## src/rtl/wavegen_dds.sv

```systemverilog
// Phase-accumulator (DDS) waveform generator.
// It provides saw, reverse saw, triangle, square and PWM waveforms with amplitude scaling.
// New configuration is accepted through a valid/ready handshake.
// A change offered while running takes effect only at the next period boundary,
// so the output never glitches mid-period.
module wavegen_dds #(
  parameter int DATA_W  = 8,
  parameter int PHASE_W = 16
) (
  input  logic               clk,
  input  logic               rst,
  input  logic               en,
  input  logic               cfg_valid,
  output logic               cfg_ready,
  input  logic [2:0]         cfg_mode,
  input  logic [PHASE_W-1:0] cfg_ftw,
  input  logic [DATA_W-1:0]  cfg_duty,
  input  logic [DATA_W-1:0]  cfg_amp,
  output logic [DATA_W-1:0]  out,
  output logic               out_valid,
  output logic               wrap
);

  localparam logic [1:0] IDLE    = 2'd0;
  localparam logic [1:0] RUN     = 2'd1;
  localparam logic [1:0] PENDING = 2'd2;

  localparam int PROD_W = 2 * DATA_W + 1;

  logic [1:0]         state_reg;
  logic [PHASE_W-1:0] phase_reg;
  logic               wrapped_reg;   // phase register holds the first phase of a new period

  // Active and shadow configuration
  logic [2:0]         act_mode_reg, sh_mode_reg;
  logic [PHASE_W-1:0] act_ftw_reg,  sh_ftw_reg;
  logic [DATA_W-1:0]  act_duty_reg, sh_duty_reg;
  logic [DATA_W-1:0]  act_amp_reg,  sh_amp_reg;

  logic               handshake;
  logic               advance;
  logic [PHASE_W:0]   phase_sum;
  logic               carry;
  logic [DATA_W-1:0]  p;
  logic [DATA_W-1:0]  tri_base;
  logic [DATA_W-1:0]  raw;
  logic [DATA_W:0]    amp_p1;
  logic [PROD_W-1:0]  prod;
  logic [DATA_W-1:0]  scaled;

  assign cfg_ready = (state_reg != PENDING);
  assign handshake = cfg_valid & cfg_ready;
  assign advance   = en & (state_reg != IDLE);
  assign phase_sum = {1'b0, phase_reg} + {1'b0, act_ftw_reg};
  assign carry     = phase_sum[PHASE_W];
  assign p         = phase_reg[PHASE_W-1 -: DATA_W];

  // The triangle ramp is the phase shifted left by one bit.
  // The top bit of the phase selects the rising or the falling half.
  assign tri_base[0] = 1'b0;
  for (genvar gi = 1; gi < DATA_W; gi++) begin : g_tri
    assign tri_base[gi] = p[gi-1];
  end

  // Raw waveform sample selected by the active mode
  always_comb begin
    raw = '0;
    case (act_mode_reg)
      3'd0:    raw = p;
      3'd1:    raw = ~p;
      3'd2:    raw = p[DATA_W-1] ? ~tri_base : tri_base;
      3'd3:    raw = p[DATA_W-1] ? '0 : '1;
      3'd4:    raw = (p < act_duty_reg) ? '1 : '0;
      default: raw = '0;
    endcase
  end

  // The amplitude scale factor is amp+1, so full-scale amp passes the raw sample through exactly.
  assign amp_p1 = {1'b0, act_amp_reg} + {{DATA_W{1'b0}}, 1'b1};
  assign prod   = {{(DATA_W+1){1'b0}}, raw} * {{DATA_W{1'b0}}, amp_p1};
  assign scaled = DATA_W'(prod >> DATA_W);

  // Control FSM: phase accumulation, configuration handshake and boundary-aligned switch-over
  always_ff @(posedge clk or posedge rst) begin
    if (rst) begin
      state_reg    <= IDLE;
      phase_reg    <= '0;
      wrapped_reg  <= 1'b0;
      act_mode_reg <= '0;
      act_ftw_reg  <= '0;
      act_duty_reg <= '0;
      act_amp_reg  <= '0;
      sh_mode_reg  <= '0;
      sh_ftw_reg   <= '0;
      sh_duty_reg  <= '0;
      sh_amp_reg   <= '0;
    end else begin
      if (advance) begin
        phase_reg   <= phase_sum[PHASE_W-1:0];
        wrapped_reg <= carry;
      end
      case (state_reg)
        IDLE: begin
          if (handshake) begin
            act_mode_reg <= cfg_mode;
            act_ftw_reg  <= cfg_ftw;
            act_duty_reg <= cfg_duty;
            act_amp_reg  <= cfg_amp;
            phase_reg    <= '0;
            wrapped_reg  <= 1'b0;
            state_reg    <= RUN;
          end
        end
        RUN: begin
          if (handshake) begin
            sh_mode_reg <= cfg_mode;
            sh_ftw_reg  <= cfg_ftw;
            sh_duty_reg <= cfg_duty;
            sh_amp_reg  <= cfg_amp;
            state_reg   <= PENDING;
          end
        end
        PENDING: begin
          if (en && (act_ftw_reg == '0 || carry)) begin
            act_mode_reg <= sh_mode_reg;
            act_ftw_reg  <= sh_ftw_reg;
            act_duty_reg <= sh_duty_reg;
            act_amp_reg  <= sh_amp_reg;
            state_reg    <= RUN;
            // A stalled accumulator can never wrap, so restart the period explicitly.
            if (act_ftw_reg == '0) phase_reg <= '0;
          end
        end
        default: state_reg <= IDLE;
      endcase
    end
  end

  // Output register: one cycle behind the phase register; holds while frozen
  always_ff @(posedge clk or posedge rst) begin
    if (rst) begin
      out       <= '0;
      out_valid <= 1'b0;
      wrap      <= 1'b0;
    end else begin
      out_valid <= advance;
      wrap      <= advance & wrapped_reg;
      if (advance) out <= scaled;
    end
  end

endmodule

```

## config.mk

```make
export PLATFORM = ihp-sg13g2
export DESIGN_NAME = wavegen_dds
export DESIGN_NICKNAME = d
export VERILOG_FILES = /design/src/rtl/wavegen_dds.sv
export SDC_FILE = /design/constraint.sdc
export NUM_CORES = 1
export LEC_CHECK = 0
export BUFFER_PORTS_ARGS = -buffer_cell sg13g2_buf_4
export CAP_MARGIN = 20
export CORE_ASPECT_RATIO = 0.7
export CORE_MARGIN = 20
export CORE_UTILIZATION = 58
export CTS_BUF_LIST = sg13g2_buf_2 sg13g2_buf_4 sg13g2_buf_8
export DETAILED_ROUTE_END_ITERATION = 8
export GPL_TIMING_DRIVEN = 0
export PLACE_DENSITY = 0.8
export REMOVE_ABC_BUFFERS = 1
export SYNTH_ARGS = -nofsm -noshare
export SYNTH_HDL_FRONTEND = slang
export SYNTH_SLANG_ARGS = --single-unit
```

## constraint.sdc

```tcl
create_clock -name clk -period 2.9 [get_ports clk]
set_input_delay 0.145 -clock clk [delete_from_list [all_inputs] [get_ports clk]]
set_output_delay 0.145 -clock clk [all_outputs]
set_load 0.02 [all_outputs]
```

==> metrics.md, run 1 <==
| Metric | Value |
|---|---|
| Hold_buf cts | `0` |
| Share of cells above drive strength 1 | `12.8%` |
| Avg Inst Size Synth | `14.4 um^2` |
| Clock net sink count | `99` |
| DR WL/cell | `27.9 um` |
| Via-to-Cell Ratio | `6.73` |
| Total vias in the final route | `8752` |
| Global-route wire length before repair | `54300 um` |
| Largest net degree at the start of global routing | `17` |
| Xor/xnor share of the synthesized area | `9.93%` |
| Vias in the first global route | `8363` |
| Max Clk Rate | `300 MHz` |
| Crit-path max FO | `8` |
| Period utilisation layout | `115%` |
| Failing checks | `max-fanout violations, negative setup slack` |
| Gr ovfl total | `0` |
| Cells after Synth | `1086` |
| IO buf count | `49` |
| Status | `finished, violations left` |
| Starting Density | `60.4%` |
| Final nets | `1328` |
| HPWL Detailed | `24700 um` |
| Critical Path Sink Type | `flop` |
| Residual DRC | `0` |
| Startpoint Class | `flop` |
| Worst EP arrival | `3460 ps` |
| Buffer depth of the longest clock path | `2` |
| Num CTS Buffers | `17` |
| Worst hold path type | `input port to flop` |
| Final Critical Period | `3330 ps` |
| Die W | `236 um` |
| Worst slack, placed | `-1160 ps` |
| First-pass DRT Iterations | `5` |
| Gr usage total | `10.9%` |
| Max-fanout violation count | `1` |
| Initial antenna violation count | `0` |
| Slew @ Worst Pin | `434 ps` |
| Largest family of logic cells by synthesized area | `simple AND/OR/NAND/NOR gates` |
| Distinct cells, synth | `38` |
| Post-Route Utilization | `70.5%` |
| Non-Filler Instances | `1300` |
| DIE AREA | `0.0419 mm^2` |
| Clk_skew | `4.99 ps` |
| Final-report hold violation count | `0` |
| Mapped Area | `0.0156 mm^2` |
| CTS tree | `built` |
| # H-tree levels | `4` |
| Simple-Gate Fraction of Synth Area | `24.5%` |
| Setup WS post-layout | `-433 ps` |
| # setup viols final | `43` |
| Compound-Gate Fraction of Synth Area | `14.2%` |
| Num rows | `35` |
| Post-synthesis mux area share | `13.8%` |
| Tap Cells | `0` |
| Gpl congestion | `0.484` |
| 1st-iter DRT viols | `755` |
| Remaining antenna violation count | `0` |
| CORE AREA | `0.0259 mm^2` |
| Ports | `50` |
| Area Overhead vs Synth | `16.8%` |
| Crit path required time | `3030 ps` |
| Aggregate routed wire length | `36300 um` |
| Placed cells | `1143` |
| TNS Setup | `-5750 ps` |
| Unrepaired setup endpoints after global routing | `true` |
| Max_slew headroom | `82.7%` |
| Ys Warns | `1` |
| Die H | `177 um` |
| Ant diodes | `0` |
| Final Slew Violations | `0` |
| Most common cell after layout, fill and taps aside | `buf_1` |
| Worst-path clk slew | `40 ps` |
| Setup CP Type | `flop to flop` |
| # Max-Cap Violations | `0` |
| Sequential area share after synthesis | `31.0%` |
| Skew-Pair Late Insertion Delay | `240 ps` |
| Commonest cells after routing, fill and taps aside | `buf_1 (170), mux2_1 (117), nor2_1 (107)` |
| Root Driver | `buf_8` |
| Seq cells post-synth | `99` |
worst max-delay path: stages, from the launching register on:
cell,delay (ps)
dfrbpq_2,230
buf_8,110
buf_2,130
and2_2,160
xnor2_1,170
buf_4,180
nor2_1,70
a21o_1,140
a221oi_1,110
xor2_1,230
buf_2,150
xnor2_1,130
a21o_2,130
nand2_2,60
o21ai_1,180
a21o_2,190
nand3_1,140
a22oi_1,140
and3_2,200
a21oi_2,100
or4_1,210
and4_1,80
worst paths after layout:
kind,start,endpoint,slack (ps),depth (start not counted)
setup reg to reg,act_amp_reg[0],out[4],-430,21
setup / recovery,act_amp_reg[0],out[4],-430,21
max in group asynchronous,rst,act_mode_reg[1],1810,6
hold reg to reg,out[2],out[2],290,2
hold / removal,cfg_duty[0],sh_duty_reg[0],100,2
min in group asynchronous,rst,sh_amp_reg[3],450,4
layout make-up:
class | instances | area (um^2)
inverters | 25 | 136
clock buffers | 17 | 401
clock inverters | 13 | 70.8
fillers | 1180 | 7640
repair buffers | 270 | 2910
flip-flops and latches | 99 | 4870
multi-input cells | 876 | 9880
timing repair:
item	4_1_cts	5_1_grt
endpoints found under the setup margin	44	45
setup buffers	88	54
resized for setup	68	46
pin swaps	60	53
layer usage:
layer / global-route usage, % / vias up / wire, um
Metal1: - / 4238 / -
Metal2: 26.2 / 3991 / 17600
Metal3: 18.0 / 502 / 15900
Metal4: 0.494 / 21 / 2590
Metal5: 0 / - / 179
through the flow:
| step | instance area (um^2) | hold slack (ps) |
|---|---|---|
| 3_3_place_gp | 15500 | 278 |
| 5_1_grt | 18300 | 72.5 |
| 4_1_cts | 17600 | 80.0 |
| 3_5_place_dp | 16200 | 283 |
| 2_1_floorplan | 14800 | 266 |
| 6_report | 18300 | 103 |
synthesized netlist by cell type:
cell | n | share of area, %
mux2_1 | 117 | 14
nor2_1 | 113 | 5.2
dfrbpq_1 | 99 | 31
nand2_1 | 89 | 4.1
xnor2_1 | 83 | 7.7
a21oi_1 | 77 | 4.5
o21ai_1 | 64 | 3.7
buf_1 | 55 | 2.6
nand3_1 | 36 | 2.1
and2_1 | 33 | 1.9
or2_1 | 32 | 1.9
a21o_1 | 25 | 2.0
inv_1 | 25 | 0.87
nand2b_1 | 24 | 1.4
xor2_1 | 24 | 2.2
a22oi_1 | 22 | 1.5
nor2b_1 | 21 | 1.2
a221oi_1 | 20 | 1.9
nor3_1 | 17 | 0.99
nand4_1 | 13 | 0.90
buf_2 | 11 | 0.64
and3_1 | 10 | 0.81
buf_4 | 10 | 0.93
buf_8 | 10 | 1.5
or3_1 | 10 | 0.81
or4_1 | 10 | 0.93
nor4_1 | 9 | 0.63
nand3b_1 | 7 | 0.57
a21oi_2 | 5 | 0.46
nor2_2 | 4 | 0.28
and4_1 | 3 | 0.28
a21o_2 | 2 | 0.19
and3_2 | 1 | 0.081
mux4_1 | 1 | 0.24
nand2_2 | 1 | 0.070
nor2b_2 | 1 | 0.081
nor3_2 | 1 | 0.10
nor4_2 | 1 | 0.14
logic make-up after synthesis:
logic type	after synthesis
AOI/OAI and AO/OA	215
and+or+nand+nor	436
xor gates and xnor gates	107
buffers and inverters	111
muxes	118
DFF	99
Power of run 1 is left out: the tool's default activity adds up to more than one toggle a clock period on the data nets, which glitch-free logic cannot reach.
==> run 2, diff against run 1 <==
Settings changed: CORE_ASPECT_RATIO 0.7 to 0.8, CORE_UTILIZATION 58 to 60, PLACE_DENSITY 0.8 to 0.79.
Clock period 2.9 ns to 3.85 ns, I/O delays scaled along.
==> metrics.md, run 2 (synthesis results as in run 1) <==
| Metric | Value |
|---|---|
| Remaining antenna violation count | `0 (unchanged)` |
| Share of cells above drive strength 1 | `7.87% (-5.0 points)` |
| Max-fanout violation count | `1 (unchanged)` |
| Crit-path max FO | `8 (unchanged)` |
| # H-tree levels | `4 (unchanged)` |
| Most common cell after layout, fill and taps aside | `mux2_1` |
| Gr ovfl total | `0 (unchanged)` |
| Placement Cell Area | `0.0161 mm^2 (-0.18%)` |
| Final nets | `1223 (-7.9%)` |
| 1st-iter DRT viols | `473 (-37%)` |
| Final-report hold violation count | `0 (unchanged)` |
| Setup CP Type | `flop to flop` |
| Status | `finished, violations left` |
| Buffer depth of the longest clock path | `2 (unchanged)` |
| Metal3 GRT Util | `16.9% (-1.1 points)` |
| Starting Density | `62.1% (+1.8 points)` |
| # Max-Cap Violations | `0 (unchanged)` |
| Largest net degree at the start of global routing | `17 (unchanged)` |
| Root Driver | `buf_8` |
| Metal4 usage | `0.154% (-0.34 points)` |
| Commonest cells after routing, fill and taps aside | `mux2_1 (117), nor2_1 (113), buf_1 (105)` |
| Max_slew headroom | `73.3% (-9.4 points)` |
| Vias in the first global route | `7834 (-6.3%)` |
| Total vias in the final route | `7899 (-9.7%)` |
| Die W | `221 um (-6.7%)` |
| Worst hold path type | `input port to flop` |
| Hold_buf cts | `0 (unchanged)` |
| Post-Route Utilization | `66.9% (-3.6 points)` |
| CTS tree | `built` |
| Initial antenna violation count | `0 (unchanged)` |
| IO buf count | `49 (unchanged)` |
| Non-Filler Instances | `1195 (-8.1%)` |
| First-pass DRT Iterations | `5 (unchanged)` |
| Crit path required time | `3970 ps (+940 ps)` |
| DR WL/cell | `25.5 um (-8.5%)` |
| Max Clk Rate | `272 MHz (-9.2%)` |
| Clk_skew | `9.09 ps (+4.10 ps)` |
| Worst EP arrival | `3790 ps (+330 ps)` |
| # setup viols final | `0 (-100%)` |
| Failing checks | `max-fanout violations` |
| Area Overhead vs Synth | `7.67%` |
| CORE AREA | `0.0252 mm^2 (-2.8%)` |
| Via-to-Cell Ratio | `6.61 (-1.8%)` |
| Ports | `50 (unchanged)` |
| Startpoint Class | `flop` |
| Final Slew Violations | `0 (unchanged)` |
| TNS Setup | `0 ps (+5750 ps)` |
| Global-route wire length before repair | `48900 um (-9.8%)` |
| Gr usage total | `10.1% (-0.81 points)` |
| Aggregate routed wire length | `30500 um (-16%)` |
| Critical Path Sink Type | `flop` |
| DIE AREA | `0.0407 mm^2 (-3.0%)` |
| Num rows | `37 (+5.7%)` |
| Global-route track usage on Metal2 | `24.4% (-1.8 points)` |
| Residual DRC | `0 (unchanged)` |
| Tap Cells | `0 (unchanged)` |
| Ant diodes | `0 (unchanged)` |
| Worst-path clk slew | `30 ps (about the same)` |
| Slew @ Worst Pin | `670 ps (+237 ps)` |
| HPWL Detailed | `23700 um (-3.9%)` |
| Cell area after layout | `0.0168 mm^2 (-7.8%)` |
| Gpl congestion | `0.491 (+1.3%)` |
| Final Critical Period | `3670 ps (+337 ps)` |
| Placed cells | `1139 (-0.35%)` |
| Num CTS Buffers | `17 (unchanged)` |
| Period utilisation layout | `95.3% (-20 points)` |
| Clock net sink count | `99 (unchanged)` |
| Fillers | `1262 (+6.9%)` |
| Die H | `184 um (+4.0%)` |
| Skew-Pair Late Insertion Delay | `240 ps (about the same)` |
| Busiest grt layer | `Metal2` |
## run 2: changes by cell type in the layout (fill, tap and decap cells not counted), sizes merged
cell	previous run	this run
buf	287	182
## run 2: metrics by stage
| stage | hold WS (ps) | setup slack, ps |
|---|---|---|
| after CTS | 125 | 35.5 |
| after floorplan | 266 | -438 |
| after global placement | 276 | -1530 |
| final | 146 | 180 |
| after global routing | 115 | -59.3 |
| after detailed placement | 279 | 50.3 |
## run 2: worst paths after layout
path	start	to	slack, ps	cells past startpoint
worst min register to register	out[2]	out[2]	290	2
worst max-delay path	phase_reg[15]	out[5]	180	22
max in group asynchronous	rst	sh_duty_reg[2]	2620	6
worst min-delay path	cfg_ftw[9]	sh_ftw_reg[9]	150	2
min in group asynchronous	rst	out[4]	420	3
worst max register to register	phase_reg[15]	out[5]	180	22
## run 2: cell type report
| type | instances | area [um^2] | area share, % |
|---|---|---|---|
| inverter | 25 | 136 | 0.808 |
| clock buffer | 17 | 401 | 2.38 |
| sequential | 99 | 4850 | 28.8 |
| clock inverter | 13 | 70.8 | 0.420 |
| timing repair buffer | 165 | 1600 | 9.51 |
| multi-input combinational | 876 | 9780 | 58.1 |
## run 2: worst max-delay path: stages (launching register included)
cell and delay (ps):
dfrbpq_1 170, buf_1 150, buf_2 180, nor2b_1 60
nor4_2 230, nand2_1 110, o21ai_1 110, buf_1 180
buf_2 160, buf_1 170, nand2_1 160, nand2_1 190
nor2_1 80, a221oi_1 160, nand4_1 180, xor2_1 190
or2_1 160, nand3_1 160, a221oi_1 190, or2_1 170
a21oi_2 140, or4_1 220, nand3_1 50
## run 2: per-layer routing
layer	share of wire, %	wire (um)	vias up
Metal5	0.19	58	-
Metal4	4.1	1260	14
Metal3	46	14000	253
Metal2	50	15200	3597
Metal1	-	-	4035
## run 2: repair_timing
| item | 4_1_cts | 5_1_grt |
|---|---|---|
| setup buffers | 0 | 26 |
| endpoints found under the setup margin | 0 | 8 |
| resized for setup | 0 | 8 |
| endpoints found under the hold margin | 0 | 0 |
Power of run 2 is left out for the same reason.
